Note: the PDK is modified. The flow below ran on IHP SG13G2 with a modified .lib file, in which the cells' delays, pin capacitances and power were randomly rescaled. The results are therefore not those of the original IHP SG13G2. The other PDK files (.lef, .gds, wire RC) are unchanged.

$ cat src/rtl/algo_frame_monitor.sv
// -----------------------------------------------------------------------------
// algo_frame_monitor
//   Inline receiver/checker for the algorithm result stream. A frame is
//   HDR_WORDS header words, then CH_WORDS channel words, then RECON_WORDS
//   recon words (167 words of 32 bit by default). The Avalon-ST stream passes
//   through combinationally with zero latency, and the monitor never stalls it.
//   The monitor parses the framing and counts good and bad frames. It keeps a
//   snapshot of the header and recon words of the last good frame, which the
//   host reads through a small Avalon-MM CSR block.
//
//   Optional feature macro: FRAME_MON_CHECKSUM_EN
//     defined   -> chk (CSR 11) = XOR of the channel words of the last good frame
//     undefined -> no XOR logic, CSR 11 reads 0
//
// Ports
//   clk, rst                 clock, asynchronous active-high reset
//   data_in_*                ST sink (data/valid/empty/sop/eop), ready = to_udp_ready
//   to_udp_*                 ST source, combinational copy of the sink
//   csr_address/read/write   CSR word address and strobes
//   csr_writedata            CSR write data (addr 0 bit0 = clear counters)
//   csr_readdata             CSR read data, registered, read latency 1
//   frame_done               one-cycle pulse when a good frame is committed
//
// CSR map: 0 status {29'b0, state[1:0], in_frame}, 1 good_cnt, 2 err_len,
//          3 err_sop, 4-6 header[0..2], 7-10 recon[0..3], 11 chk, 12 last_len
// -----------------------------------------------------------------------------
module algo_frame_monitor #(
    parameter int HDR_WORDS   = 3,
    parameter int CH_WORDS    = 160,
    parameter int RECON_WORDS = 4
) (
    input  logic        clk,
    input  logic        rst,
    input  logic [31:0] data_in_data,
    output logic        data_in_ready,
    input  logic        data_in_valid,
    input  logic [1:0]  data_in_empty,
    input  logic        data_in_startofpacket,
    input  logic        data_in_endofpacket,
    output logic [31:0] to_udp_data,
    output logic        to_udp_valid,
    output logic [1:0]  to_udp_empty,
    output logic        to_udp_startofpacket,
    output logic        to_udp_endofpacket,
    input  logic        to_udp_ready,
    input  logic [3:0]  csr_address,
    input  logic        csr_read,
    output logic [31:0] csr_readdata,
    input  logic        csr_write,
    input  logic [31:0] csr_writedata,
    output logic        frame_done
);
    localparam int FRAME_LEN = HDR_WORDS + CH_WORDS + RECON_WORDS;
    localparam int WCNT_W    = $clog2(FRAME_LEN);

    // HDR/CH/RECON phases are all S_FRAME; the phase is implied by wcnt.
    typedef enum logic [1:0] {
        S_IDLE    = 2'd0,
        S_FRAME   = 2'd1,
        S_DISCARD = 2'd2
    } state_t;

    state_t              state;
    logic [WCNT_W-1:0]   wcnt;
    logic [31:0]         hdr_sh [HDR_WORDS];
    logic [31:0]         rec_sh [RECON_WORDS];
    logic [31:0]         hdr_q  [HDR_WORDS];
    logic [31:0]         rec_q  [RECON_WORDS];
    logic [31:0]         good_cnt, err_len, err_sop, last_len;
`ifdef FRAME_MON_CHECKSUM_EN
    logic [31:0]         chk_run, chk_q;
`endif

    logic beat, sop, eop, at_last, in_frame, clr;
    logic sop_err, len_err, good_eop;

    // Zero-latency pass-through.
    assign to_udp_data          = data_in_data;
    assign to_udp_valid         = data_in_valid;
    assign to_udp_empty         = data_in_empty;
    assign to_udp_startofpacket = data_in_startofpacket;
    assign to_udp_endofpacket   = data_in_endofpacket;
    assign data_in_ready        = to_udp_ready;

    assign beat     = data_in_valid & to_udp_ready;
    assign sop      = data_in_startofpacket;
    assign eop      = data_in_endofpacket;
    assign at_last  = (wcnt == WCNT_W'(FRAME_LEN - 1));
    assign in_frame = (state == S_FRAME);
    assign clr      = csr_write && (csr_address == 4'd0) && csr_writedata[0];

    // Counter events for the current beat. An SOP always restarts a frame, so
    // SOP+EOP is an early EOP regardless of the previous state.
    always_comb begin
        sop_err  = 1'b0;
        len_err  = 1'b0;
        good_eop = 1'b0;
        if (beat) begin
            if (sop) begin
                sop_err = (state != S_IDLE);
                len_err = eop;
            end else if (state == S_IDLE) begin
                sop_err = 1'b1;
            end else if (state == S_FRAME) begin
                len_err  = (eop != at_last);
                good_eop = eop && at_last;
            end
        end
    end

    always_ff @(posedge clk or posedge rst) begin
        if (rst) begin
            state      <= S_IDLE;
            wcnt       <= '0;
            frame_done <= 1'b0;
            good_cnt   <= '0;
            err_len    <= '0;
            err_sop    <= '0;
            last_len   <= '0;
            for (int i = 0; i < HDR_WORDS; i++) begin
                hdr_sh[i] <= '0;
                hdr_q[i]  <= '0;
            end
            for (int i = 0; i < RECON_WORDS; i++) begin
                rec_sh[i] <= '0;
                rec_q[i]  <= '0;
            end
`ifdef FRAME_MON_CHECKSUM_EN
            chk_run    <= '0;
            chk_q      <= '0;
`endif
        end else begin
            frame_done <= good_eop;

            // Commit one cycle after the good EOP beat. The shadow copy still
            // holds the finished frame even if a new SOP arrives this cycle.
            if (frame_done) begin
                hdr_q    <= hdr_sh;
                rec_q    <= rec_sh;
                last_len <= 32'(FRAME_LEN);
`ifdef FRAME_MON_CHECKSUM_EN
                chk_q    <= chk_run;
`endif
            end

            // A host clear beats any increment in the same cycle.
            if (clr)           good_cnt <= '0;
            else if (frame_done) good_cnt <= good_cnt + 32'd1;
            if (clr)           err_len <= '0;
            else if (len_err)  err_len <= err_len + 32'd1;
            if (clr)           err_sop <= '0;
            else if (sop_err)  err_sop <= err_sop + 32'd1;

            if (beat) begin
                if (sop) begin
                    hdr_sh[0] <= data_in_data;
`ifdef FRAME_MON_CHECKSUM_EN
                    chk_run   <= '0;
`endif
                    if (eop) begin
                        state    <= S_IDLE;
                        wcnt     <= '0;
                        last_len <= 32'd1;
                    end else begin
                        state <= S_FRAME;
                        wcnt  <= WCNT_W'(1);
                    end
                end else begin
                    case (state)
                        S_FRAME: begin
                            for (int i = 0; i < HDR_WORDS; i++)
                                if (wcnt == WCNT_W'(i)) hdr_sh[i] <= data_in_data;
                            for (int i = 0; i < RECON_WORDS; i++)
                                if (wcnt == WCNT_W'(HDR_WORDS + CH_WORDS + i)) rec_sh[i] <= data_in_data;
`ifdef FRAME_MON_CHECKSUM_EN
                            if (wcnt >= WCNT_W'(HDR_WORDS) && wcnt < WCNT_W'(HDR_WORDS + CH_WORDS))
                                chk_run <= chk_run ^ data_in_data;
`endif
                            if (eop) begin
                                state <= S_IDLE;
                                wcnt  <= '0;
                                if (!at_last) last_len <= 32'(wcnt) + 32'd1;
                            end else if (at_last) begin
                                state <= S_DISCARD;
                                wcnt  <= '0;
                            end else begin
                                wcnt <= wcnt + WCNT_W'(1);
                            end
                        end
                        S_DISCARD: begin
                            if (eop) state <= S_IDLE;
                        end
                        default: ;
                    endcase
                end
            end
        end
    end

    // Registered CSR read; the data holds while csr_read is low.
    always_ff @(posedge clk or posedge rst) begin
        if (rst) begin
            csr_readdata <= '0;
        end else if (csr_read) begin
            case (csr_address)
                4'd0:    csr_readdata <= {29'b0, state, in_frame};
                4'd1:    csr_readdata <= good_cnt;
                4'd2:    csr_readdata <= err_len;
                4'd3:    csr_readdata <= err_sop;
                4'd4:    csr_readdata <= hdr_q[0];
                4'd5:    csr_readdata <= hdr_q[1];
                4'd6:    csr_readdata <= hdr_q[2];
                4'd7:    csr_readdata <= rec_q[0];
                4'd8:    csr_readdata <= rec_q[1];
                4'd9:    csr_readdata <= rec_q[2];
                4'd10:   csr_readdata <= rec_q[3];
`ifdef FRAME_MON_CHECKSUM_EN
                4'd11:   csr_readdata <= chk_q;
`endif
                4'd12:   csr_readdata <= last_len;
                default: csr_readdata <= '0;
            endcase
        end
    end
endmodule

$ cat config.mk
export PLATFORM = ihp-sg13g2
export DESIGN_NAME = algo_frame_monitor
export DESIGN_NICKNAME = d
export VERILOG_FILES = /design/src/rtl/algo_frame_monitor.sv
export SDC_FILE = /design/constraint.sdc
export NUM_CORES = 1
export LEC_CHECK = 0
export BUFFER_PORTS_ARGS = -buffer_cell sg13g2_buf_2
export CORE_ASPECT_RATIO = 2
export CORE_MARGIN = 35
export CORE_UTILIZATION = 44
export CTS_CLUSTER_DIAMETER = 60
export DETAILED_ROUTE_END_ITERATION = 10
export LIB_FILES = /design/modified/sg13g2_stdcell_typ_1p20V_25C.lib
export PLACE_DENSITY = 0.62
export SYNTH_ARGS = -nofsm -noshare
export SYNTH_HDL_FRONTEND = slang
export SYNTH_SLANG_ARGS = --single-unit
export TNS_END_PERCENT = 10
$ cat constraint.sdc
create_clock -name clk -period 19.71 [get_ports clk]
set_input_delay 1.971 -clock clk [delete_from_list [all_inputs] [get_ports clk]]
set_output_delay 1.971 -clock clk [all_outputs]
set_load 0.005 [all_outputs]
$ cat ihp-sg13g2_excerpts/config.mk
# From ihp-sg13g2/config.mk (excerpt)
# A value set with ?= is a default, which the design's own settings replace.
export DONT_USE_CELLS += \
sg13g2_lgcp_1 \
sg13g2_sighold \
sg13g2_slgcp_1 \
sg13g2_dfrbp_2
export IO_PLACER_V ?= Metal2
export IO_PLACER_H ?= Metal3
export MIN_ROUTING_LAYER    ?= Metal2
export MAX_ROUTING_LAYER    ?= Metal5
$ cat ihp-sg13g2_excerpts/tech.lef
# From ihp-sg13g2/lef/sg13g2_tech.lef (excerpt)
LAYER Metal2
  TYPE ROUTING ;
  DIRECTION VERTICAL ;
  PITCH 0.48 ;
  WIDTH 0.20 ;
END Metal2
LAYER Metal3
  TYPE ROUTING ;
  DIRECTION HORIZONTAL ;
  PITCH 0.42 ;
  WIDTH 0.20 ;
END Metal3
LAYER Metal4
  TYPE ROUTING ;
  DIRECTION VERTICAL ;
  PITCH 0.48 ;
  WIDTH 0.20 ;
END Metal4
LAYER Metal5
  TYPE ROUTING ;
  DIRECTION HORIZONTAL ;
  PITCH 0.42 ;
  WIDTH 0.20 ;
END Metal5
# From ihp-sg13g2/lef/sg13g2_stdcell.lef (excerpt)
SITE CoreSite
  CLASS CORE ;
  SIZE 0.48 BY 3.78 ;
END CoreSite
$ cat ihp-sg13g2_excerpts/setRC.tcl
# From ihp-sg13g2/setRC.tcl (excerpt)
# Resistance in kohm and capacitance in pF, per um of wire. Final timing uses extracted values instead.
set_layer_rc -layer Metal2 -resistance 2.53519E-03 -capacitance 1.69121E-04
set_layer_rc -layer Metal3 -resistance 1.54329E-03 -capacitance 1.82832E-04
set_layer_rc -layer Metal4 -resistance 6.31424E-04 -capacitance 1.66454E-04
set_layer_rc -layer Metal5 -resistance 6.84051E-04 -capacitance 8.57431E-05
set_wire_rc -signal -resistance 2.07259E-03 -capacitance 1.73072E-04
set_wire_rc -clock -resistance 2.48603E-03 -capacitance 1.44812E-04
$ cat ihp-sg13g2_excerpts/modified/cells.lib
/* modified .lib (not the original values) */
/* Excerpt of the modified library that the flow read. Cells: for some kinds of gate, the type with
   the most total area after synthesis. It also covers part of the worst setup path after synthesis.
   Some of that path's arcs have their delay table, with only the index points near the path's slews
   and loads. The other tables are samples, cut to their first index points. Other cells, attributes
   and tables are omitted. */
/* /design/modified/sg13g2_stdcell_typ_1p20V_25C.lib (modified) */
library (sg13g2_stdcell_typ_1p20V_25C) {
  delay_model : table_lookup;
  capacitive_load_unit (1,pf);
  leakage_power_unit : "1pW";
  time_unit : "1ns";
  voltage_unit : "1V";
  nom_voltage : 1.2;
  power_lut_template (POWER_7x7ds1) {
    variable_1 : input_transition_time;
    variable_2 : total_output_net_capacitance;
  }
  lu_table_template (TIMING_DELAY_7x7ds1) {
    variable_1 : input_net_transition;
    variable_2 : total_output_net_capacitance;
  }
  power_lut_template (passive_POWER_7x1ds1) {
    variable_1 : input_transition_time;
  }
  cell (sg13g2_a22oi_1) {
    area : 10.8486;
    cell_leakage_power : 184.69;
    pin (Y) {
      direction : "output";
      function : "!((A1*A2)+(B1*B2))";
      timing () {
        related_pin : "A1";
        timing_sense : negative_unate;
        timing_type : combinational;
        cell_rise (TIMING_DELAY_7x7ds1) {
          index_1 ("0.0186, 0.0966");
          index_2 ("0.001, 0.0234, 0.039");
          values ( \
            "0.0767869, 0.263481, 0.391552", \
            "0.11648, 0.310776, 0.439376" \
          );
        }
      }
      internal_power () {
        related_pin : "B2";
        rise_power (POWER_7x7ds1) {
          index_1 ("0.0186, 0.0966, 0.174");
          index_2 ("0.001, 0.0234, 0.039");
          values ( \
            "0.00338036, 0.00369956, 0.00368416", \
            "0.00303444, 0.00340418, 0.00348311", \
            "0.0031029, 0.00337883, 0.00336768" \
          );
        }
      }
    }
    pin (A1) {
      direction : "input";
      capacitance : 0.00294843;
      rise_capacitance : 0.00292654;
      fall_capacitance : 0.00297032;
    }
    pin (A2) {
      direction : "input";
      capacitance : 0.00294091;
      rise_capacitance : 0.00298971;
      fall_capacitance : 0.00289211;
    }
    pin (B1) {
      direction : "input";
      capacitance : 0.00288598;
      rise_capacitance : 0.0030163;
      fall_capacitance : 0.00275567;
    }
    pin (B2) {
      direction : "input";
      capacitance : 0.00286462;
      rise_capacitance : 0.00292485;
      fall_capacitance : 0.0028044;
    }
  }
  cell (sg13g2_and2_1) {
    area : 9.072;
    cell_leakage_power : 110.088;
    pin (X) {
      direction : "output";
      function : "(A*B)";
      timing () {
        related_pin : "A";
        timing_sense : positive_unate;
        timing_type : combinational;
        cell_rise (TIMING_DELAY_7x7ds1) {
          index_1 ("0.0186, 0.0966, 0.174");
          index_2 ("0.001, 0.0234");
          values ( \
            "0.0735902, 0.149941", \
            "0.109321, 0.186752", \
            "0.132768, 0.211116" \
          );
        }
      }
    }
    pin (A) {
      direction : "input";
      capacitance : 0.00249171;
      rise_capacitance : 0.00249348;
      fall_capacitance : 0.00248993;
    }
    pin (B) {
      direction : "input";
      capacitance : 0.0024854;
      rise_capacitance : 0.00253771;
      fall_capacitance : 0.00243309;
    }
  }
  cell (sg13g2_buf_1) {
    area : 7.2576;
    cell_leakage_power : 105.904;
    pin (X) {
      direction : "output";
      function : "A";
      timing () {
        related_pin : "A";
        timing_sense : positive_unate;
        timing_type : combinational;
        cell_fall (TIMING_DELAY_7x7ds1) {
          index_1 ("0.0186, 0.0966");
          index_2 ("0.001, 0.0234");
          values ( \
            "0.0995998, 0.203914", \
            "0.16156, 0.268637" \
          );
        }
      }
    }
    pin (A) {
      direction : "input";
      capacitance : 0.00185598;
      rise_capacitance : 0.00188004;
      fall_capacitance : 0.00183192;
    }
  }
  cell (sg13g2_dfrbpq_1) {
    area : 48.9888;
    cell_leakage_power : 653.46;
    pin (Q) {
      direction : "output";
      function : "IQ";
      timing () {
        related_pin : "CLK";
        timing_sense : non_unate;
        timing_type : rising_edge;
        cell_rise (TIMING_DELAY_7x7ds1) {
          index_1 ("0.0186, 0.0966, 0.174");
          index_2 ("0.001, 0.0234");
          values ( \
            "0.162564, 0.230418", \
            "0.201638, 0.27009", \
            "0.228334, 0.29666" \
          );
        }
      }
    }
    pin (CLK) {
      direction : "input";
      capacitance : 0.00232653;
      rise_capacitance : 0.00249425;
      fall_capacitance : 0.00213085;
      internal_power () {
        rise_power (passive_POWER_7x1ds1) {
          index_1 ("0.0186, 0.0966, 0.174");
          values ( \
            "0.0115991, 0.0111935, 0.0112212" \
          );
        }
      }
    }
    pin (D) {
      direction : "input";
      capacitance : 0.00119248;
      rise_capacitance : 0.00118401;
      fall_capacitance : 0.00120096;
    }
    pin (RESET_B) {
      direction : "input";
      capacitance : 0.00427279;
      rise_capacitance : 0.00428114;
      fall_capacitance : 0.00426584;
    }
    ff (IQ,IQN) {
      clear : "RESET_B'";
      clocked_on : "CLK";
      next_state : "D";
    }
  }
  cell (sg13g2_inv_1) {
    area : 5.4432;
    cell_leakage_power : 57.3329;
    pin (Y) {
      direction : "output";
      function : "!(A)";
      timing () {
        related_pin : "A";
        timing_sense : negative_unate;
        timing_type : combinational;
        cell_rise (TIMING_DELAY_7x7ds1) {
          index_1 ("0.0186, 0.0966, 0.174");
          index_2 ("0.001, 0.0234, 0.039");
          values ( \
            "0.0363995, 0.150268, 0.226802", \
            "0.0705051, 0.225461, 0.305045", \
            "0.087543, 0.285023, 0.373889" \
          );
        }
      }
    }
    pin (A) {
      direction : "input";
      capacitance : 0.00249468;
      rise_capacitance : 0.0025397;
      fall_capacitance : 0.00244967;
    }
  }
  cell (sg13g2_mux2_1) {
    area : 18.144;
    cell_leakage_power : 386.752;
    pin (X) {
      direction : "output";
      function : "(!S*A0)+(S*A1)";
      timing () {
        related_pin : "A0";
        timing_sense : positive_unate;
        timing_type : combinational;
        cell_rise (TIMING_DELAY_7x7ds1) {
          index_1 ("0.0186, 0.0966");
          index_2 ("0.001, 0.0234");
          values ( \
            "0.136084, 0.257728", \
            "0.197257, 0.319473" \
          );
        }
      }
      internal_power () {
        related_pin : "S";
        rise_power (POWER_7x7ds1) {
          index_1 ("0.0186, 0.0966, 0.174");
          index_2 ("0.001, 0.0234");
          values ( \
            "0.0129798, 0.013524", \
            "0.0128492, 0.0133658", \
            "0.0128045, 0.01322" \
          );
        }
      }
    }
    pin (A0) {
      direction : "input";
      capacitance : 0.00278055;
      rise_capacitance : 0.00282301;
      fall_capacitance : 0.00273808;
    }
    pin (A1) {
      direction : "input";
      capacitance : 0.00288461;
      rise_capacitance : 0.0029269;
      fall_capacitance : 0.00284232;
    }
    pin (S) {
      direction : "input";
      capacitance : 0.00505031;
      rise_capacitance : 0.00509659;
      fall_capacitance : 0.00500403;
    }
  }
  cell (sg13g2_nand2_1) {
    area : 7.2576;
    cell_leakage_power : 127.556;
    pin (Y) {
      direction : "output";
      function : "!(A*B)";
      timing () {
        related_pin : "A";
        timing_sense : negative_unate;
        timing_type : combinational;
        cell_rise (TIMING_DELAY_7x7ds1) {
          index_1 ("0.0186, 0.0966, 0.174");
          index_2 ("0.001, 0.0234");
          values ( \
            "0.0331683, 0.126816", \
            "0.0638102, 0.189089", \
            "0.0791018, 0.23843" \
          );
        }
      }
    }
    pin (A) {
      direction : "input";
      capacitance : 0.00337654;
      rise_capacitance : 0.00342534;
      fall_capacitance : 0.00332774;
    }
    pin (B) {
      direction : "input";
      capacitance : 0.0034844;
      rise_capacitance : 0.00362236;
      fall_capacitance : 0.00334643;
    }
  }
  cell (sg13g2_nor2_1) {
    area : 7.2576;
    cell_leakage_power : 69.6557;
    pin (Y) {
      direction : "output";
      function : "!(A+B)";
      timing () {
        related_pin : "A";
        timing_sense : negative_unate;
        timing_type : combinational;
        cell_rise (TIMING_DELAY_7x7ds1) {
          index_1 ("0.0186, 0.0966");
          index_2 ("0.001, 0.0234");
          values ( \
            "0.0738283, 0.304334", \
            "0.115475, 0.35911" \
          );
        }
      }
    }
    pin (A) {
      direction : "input";
      capacitance : 0.00301027;
      rise_capacitance : 0.00298206;
      fall_capacitance : 0.00303849;
    }
    pin (B) {
      direction : "input";
      capacitance : 0.00288987;
      rise_capacitance : 0.00296284;
      fall_capacitance : 0.00281689;
    }
  }
  cell (sg13g2_o21ai_1) {
    area : 9.072;
    cell_leakage_power : 173.497;
    pin (Y) {
      direction : "output";
      function : "!((A1+A2)*B1)";
      timing () {
        related_pin : "A1";
        timing_sense : negative_unate;
        timing_type : combinational;
        cell_rise (TIMING_DELAY_7x7ds1) {
          index_1 ("0.0186, 0.0966");
          index_2 ("0.001, 0.0234");
          values ( \
            "0.082215, 0.275061", \
            "0.117278, 0.314919" \
          );
        }
      }
    }
    pin (A1) {
      direction : "input";
      capacitance : 0.00387728;
      rise_capacitance : 0.00398381;
      fall_capacitance : 0.00377076;
    }
    pin (A2) {
      direction : "input";
      capacitance : 0.00384169;
      rise_capacitance : 0.00405667;
      fall_capacitance : 0.00362671;
    }
    pin (B1) {
      direction : "input";
      capacitance : 0.00369107;
      rise_capacitance : 0.00379456;
      fall_capacitance : 0.00358759;
    }
  }
  cell (sg13g2_or3_1) {
    area : 12.7008;
    cell_leakage_power : 121.923;
    pin (X) {
      direction : "output";
      function : "(A+B+C)";
      timing () {
        related_pin : "A";
        timing_sense : positive_unate;
        timing_type : combinational;
        cell_rise (TIMING_DELAY_7x7ds1) {
          index_1 ("0.0186, 0.0966");
          index_2 ("0.001, 0.0234, 0.039");
          values ( \
            "0.0729487, 0.149383, 0.198775", \
            "0.119149, 0.196029, 0.245376" \
          );
        }
      }
    }
    pin (A) {
      direction : "input";
      capacitance : 0.00223104;
      rise_capacitance : 0.00224014;
      fall_capacitance : 0.00222195;
    }
    pin (B) {
      direction : "input";
      capacitance : 0.00217376;
      rise_capacitance : 0.00220537;
      fall_capacitance : 0.00214216;
    }
    pin (C) {
      direction : "input";
      capacitance : 0.00206665;
      rise_capacitance : 0.00214948;
      fall_capacitance : 0.00198383;
    }
  }
  cell (sg13g2_xnor2_1) {
    area : 14.5152;
    cell_leakage_power : 284.36;
    pin (Y) {
      direction : "output";
      function : "!(A^B)";
      timing () {
        related_pin : "A";
        timing_sense : non_unate;
        timing_type : combinational;
        cell_rise (TIMING_DELAY_7x7ds1) {
          index_1 ("0.0186, 0.0966");
          index_2 ("0.001, 0.0234");
          values ( \
            "0.103353, 0.354188", \
            "0.155682, 0.415308" \
          );
        }
      }
    }
    pin (A) {
      direction : "input";
      capacitance : 0.00652128;
      rise_capacitance : 0.00655978;
      fall_capacitance : 0.00648278;
    }
    pin (B) {
      direction : "input";
      capacitance : 0.00590244;
      rise_capacitance : 0.00592715;
      fall_capacitance : 0.00587773;
    }
  }
}
(results with the modified .lib)
=== The excerpt's cells in the synthesized netlist ===
{| class="wikitable"
|+ Cells by type
! library cell !! count !! area (um^2)
|-
| dfrbpq_1 || 619 || 30324.1
|-
| mux2_1 || 447 || 8110.4
|-
| a22oi_1 || 174 || 1887.7
|-
| buf_1 || 174 || 1262.8
|-
| nor2_1 || 141 || 1023.3
|-
| xnor2_1 || 59 || 856.4
|-
| nand2_1 || 86 || 624.2
|-
| and2_1 || 44 || 399.2
|-
| o21ai_1 || 41 || 372.0
|-
| inv_1 || 54 || 293.9
|-
| or3_1 || 9 || 114.3
|-
| types not in the excerpt (25) || 451 || 5289.0
|-
| all cells || 2299 || 50557.1
|}

=== Cell delays on the worst setup path before layout ===
Ideal clock, no wire load.

* Path kind: input to output
* Arrival at the input port: 1.9710 ns

{| class="wikitable"
|+ Arc by arc
! library cell !! pins !! edge in and out !! input slew (ns) !! load capacitance (pF) !! cell delay (ns) !! output arrival (ns)
|-
| buf_1 || A->X || fall->fall || 0.0000 || 0.0050 || 0.1033 || 2.0743
|}

* Arrival time: 2.0743 ns
* Data required time: 17.7390 ns
* Setup slack: 15.6647 ns

(results with the modified .lib)
==> results.sh <==
export IMPL_p_sw_mw=0.4537
export IMPL_ctsHoldBuffers=0
export IMPL_die_w_um=309.7
export IMPL_root_buffer="buf_16"
export IMPL_fin_hold_ws_ns=0.2939
export IMPL_p_per_area_mw_per_mm2=62.29
export IMPL_syn_avg_cell_area_sq_um=21.99
export IMPL_multi_input_area_sq_mm=0.01684
export IMPL_final_setup_tns_ns=0
export IMPL_seq_power_share_pct=57.5
export IMPL_antenna_found_initial=0
export IMPL_violations="fanout limit"
export IMPL_syn_inst=2299
export IMPL_post_dp_hpwl_mm=78.47
export IMPL_clk_latency_ns=0.67
export IMPL_startpoint_type="input port"
export IMPL_grt_use_metal2_pct=20.85
export IMPL_slew_viol_final=0
export IMPL_cp_max_fo=8
export IMPL_core_sq_mm=0.1141
export IMPL_seq_area_sq_mm=0.03032
export IMPL_htree_num_levels=4
export IMPL_tightest_slew_ns=1.290
export IMPL_crit_chain="buf_2 > inv_1 > buf_1 > buf_1 > buf_1 > buf_1 > buf_1 > buf_1 > buf_1 > buf_1 > buf_1"
export IMPL_synth_seq_cells=619
export IMPL_numCtsBuffers=95
export IMPL_vdd_drop_max_v=0.001083
export IMPL_syn_cell_area_sq_mm=0.05056
export IMPL_crit_family="buffers and inverters"
export IMPL_arrival_ns=6.34
export IMPL_drive_gt1_share_pct=9.588
export IMPL_combPwrFrac_pct=4.7
export IMPL_hold_start="last_len[16]"
export IMPL_ys_flop_type="dfrbpq_1"
export IMPL_cts_clk_slew_worst_paths_ns=0.05
export IMPL_switching_share_pct=13.29
export IMPL_r2r_start="wcnt[2]"
export IMPL_clock_sinks=619
export IMPL_ioPinCount=149
export IMPL_min_to="last_len[16]"
export IMPL_min_period_ns=5.908
export IMPL_cts_buffer_depth=3
export IMPL_drv_fanout=1
export IMPL_p_clk_share_pct=37.8
export IMPL_insertedDiodeCount=0
export IMPL_final_hold_viol_count=0
export IMPL_cap_violations=0
export IMPL_min_path_type="flop to flop"
export IMPL_syn_num_nets=2377
export IMPL_wl_per_cell_um=42.51
export IMPL_total_power_mw=3.414
export IMPL_postPlaceCellArea_sq_mm=0.05038
export IMPL_reg2reg_depth=6
export IMPL_fin_area_sq_mm=0.05481
export IMPL_port_buffers=113
export IMPL_gr_total_overflow=0
export IMPL_final_common_cell="dfrbpq_1"
export IMPL_finClkSkew_ns=0.01538
export IMPL_grt_busiest_layer="Metal2"
export IMPL_p_leak_nw=5655
export IMPL_syn2layout_area_growth_pct=8.404
export IMPL_rsz0062_at_grt="no"
export IMPL_post_cts_resized=0
export IMPL_critical_path_class="input port to async pin"
export IMPL_period_share_pct=29.98
export IMPL_cp_end_kind="async pin"
export IMPL_timing_reg2reg_setup_slack_ns=15.28
export IMPL_gp_congestion=0.4974
export IMPL_max_stage_delay_ns=0.52
export IMPL_drc=0
export IMPL_dr_pass1_iters=4
export IMPL_drt_wl_total_mm=104.2
export IMPL_first_global_vias=18900
export IMPL_ys_types=36
export IMPL_metal3_usage_pct=11.06
export IMPL_timing_rr_end="rec_sh[45]"
export IMPL_grt_usage_pct=7.814
export IMPL_layout_nets=2527
export IMPL_num_vias=18055
export IMPL_hold_depth=1
export IMPL_first_iter_violations=1026
export IMPL_cp_num_buf_inv=11
export IMPL_die_area_sq_mm=0.1702
export IMPL_start_util_pct=44.32
export IMPL_ant_nets=0
export IMPL_nWellTaps=0
export IMPL_p_int_mw=2.955
export IMPL_crit_slowest_cell="buf_1"
export IMPL_rows=126
export IMPL_grtUsagemetal4_pct=0.3625
export IMPL_final_setup_viol_count=0
export IMPL_post_cts_setup_buffers=0
export IMPL_final_cell_mix="dfrbpq_1 (619), mux2_1 (447), buf_1 (262)"
export IMPL_die_h_um=549.4
export IMPL_cp_startpoint="rst"
export IMPL_grt_max_degree=17
export IMPL_relSlewSlack_pct=48.56
export IMPL_yosys_warnings=1
export IMPL_fmax_mhz=169.3
export IMPL_worstPathRequired_ns=20.15
export IMPL_fillerInstances=6182
export IMPL_grt_first_pass_wirelength_mm=153.4
export IMPL_status="finished, violations left"
export IMPL_cts_tree="done"
export IMPL_vias_per_cell=7.366
export IMPL_ys_seq_area_share_pct=59.98
export IMPL_cp_common_cell="buf_1"
[synthesized netlist by cell type (2+ instances only)]
library cell  instances  area, sq um
a21o_1                2        25.40
a21oi_1              70        635.0
a21oi_2               2        29.03
a221oi_1              2        29.03
a22oi_1             174         1888
and2_1               44        399.2
and3_1                7        88.91
and4_1               20        290.3
buf_1               174         1263
buf_2                88        798.3
buf_4                43        624.2
buf_8                16        377.4
dfrbpq_1            619        30320
inv_1                54        293.9
mux2_1              447         8110
nand2_1              86        624.2
nand2_2               3        32.66
nand2b_1             11        99.79
nand3_1              31        281.2
nand3b_1              7        88.91
nand4_1              48        522.5
nor2_1              141         1023
nor2_2                2        21.77
nor2b_1               4        36.29
nor3_1               25        226.8
nor4_1                8        87.09
nor4_2               14        304.8
o21ai_1              41        372.0
or2_1                 7        63.50
or3_1                 9        114.3
or4_1                 3        43.55
xnor2_1              59        856.4
xor2_1               35        508.0
[worst max-delay path by stage]
stage | cells past startpoint | slack, ns | end
after floorplan | 1 | 2.00 | csr_readdata[0]
after global placement | 11 | 13.29 | hdr_sh[69]
after detailed placement | 11 | 13.09 | hdr_sh[69]
after CTS | 11 | 13.86 | hdr_sh[71]
after global routing | 11 | 13.53 | hdr_sh[71]
final | 11 | 13.80 | hdr_sh[71]
[state kept, by name, summed over array words and instances (netlist names)]
| name | flops |
|---|---|
| last_len | 32 |
| rec_q | 128 |
| rec_sh | 128 |
| err_len | 32 |
| hdr_q | 96 |
| wcnt | 8 |
| good_cnt | 32 |
| csr_readdata | 32 |
| state | 2 |
| hdr_sh | 96 |
| frame_done | 1 |
| err_sop | 32 |
[worst register-to-register path, stage delays in order, from the launching register on]
cell      delay (ns)
dfrbpq_1        0.19
buf_1           0.32
nand3_1         0.44
nor3_1          1.14
buf_1           0.94
buf_1           0.77
mux2_1          0.48
[cell families after synthesis]
family                    Yosys count  synth area share [%]
AOI/OAI and AO/OA                 291                 5.891
xor gates and xnor gates           94                 2.699
buffers and inverters             376                 6.729
DFF                               619                 59.98
muxes                             447                 16.04
and+or+nand+nor                   472                 8.660
[power by group through the flow]
stage	Clock [mW]	Sequential, mW	Combinational, mW
after floorplan	0	2.05	0.157
after global placement	0	1.99	0.159
after detailed placement	0	1.99	0.162
after CTS	1.29	1.96	0.163
after global routing	1.34	1.97	0.177
final	1.29	1.96	0.162
[cell type report]
type / count / area share (%)
flip-flops and latches: 619 / 55.32
multi-input cells: 1304 / 30.72
inverters: 54 / 0.5362
repair buffers: 375 / 5.339
clock buffers: 98 / 8.070
clock inverters: 1 / 0.01324
[metrics by stage]
stage	setup WS, ns	util [%]	std cells
3_3_place_gp	13.29	44.16	2352
3_5_place_dp	13.09	44.16	2352
5_1_grt	13.53	48.05	2451
2_1_floorplan	2.005	-	2299
4_1_cts	13.86	48.05	2451
6_report	13.80	48.05	2451
[layer usage]
metal / routed length [um] / vias to the layer above
Metal5: 36 / -
Metal4: 3818 / 2
Metal3: 41190 / 463
Metal2: 59150 / 8839
Metal1: - / 8751
No activity file was read; power rests on OpenSTA's default activity.
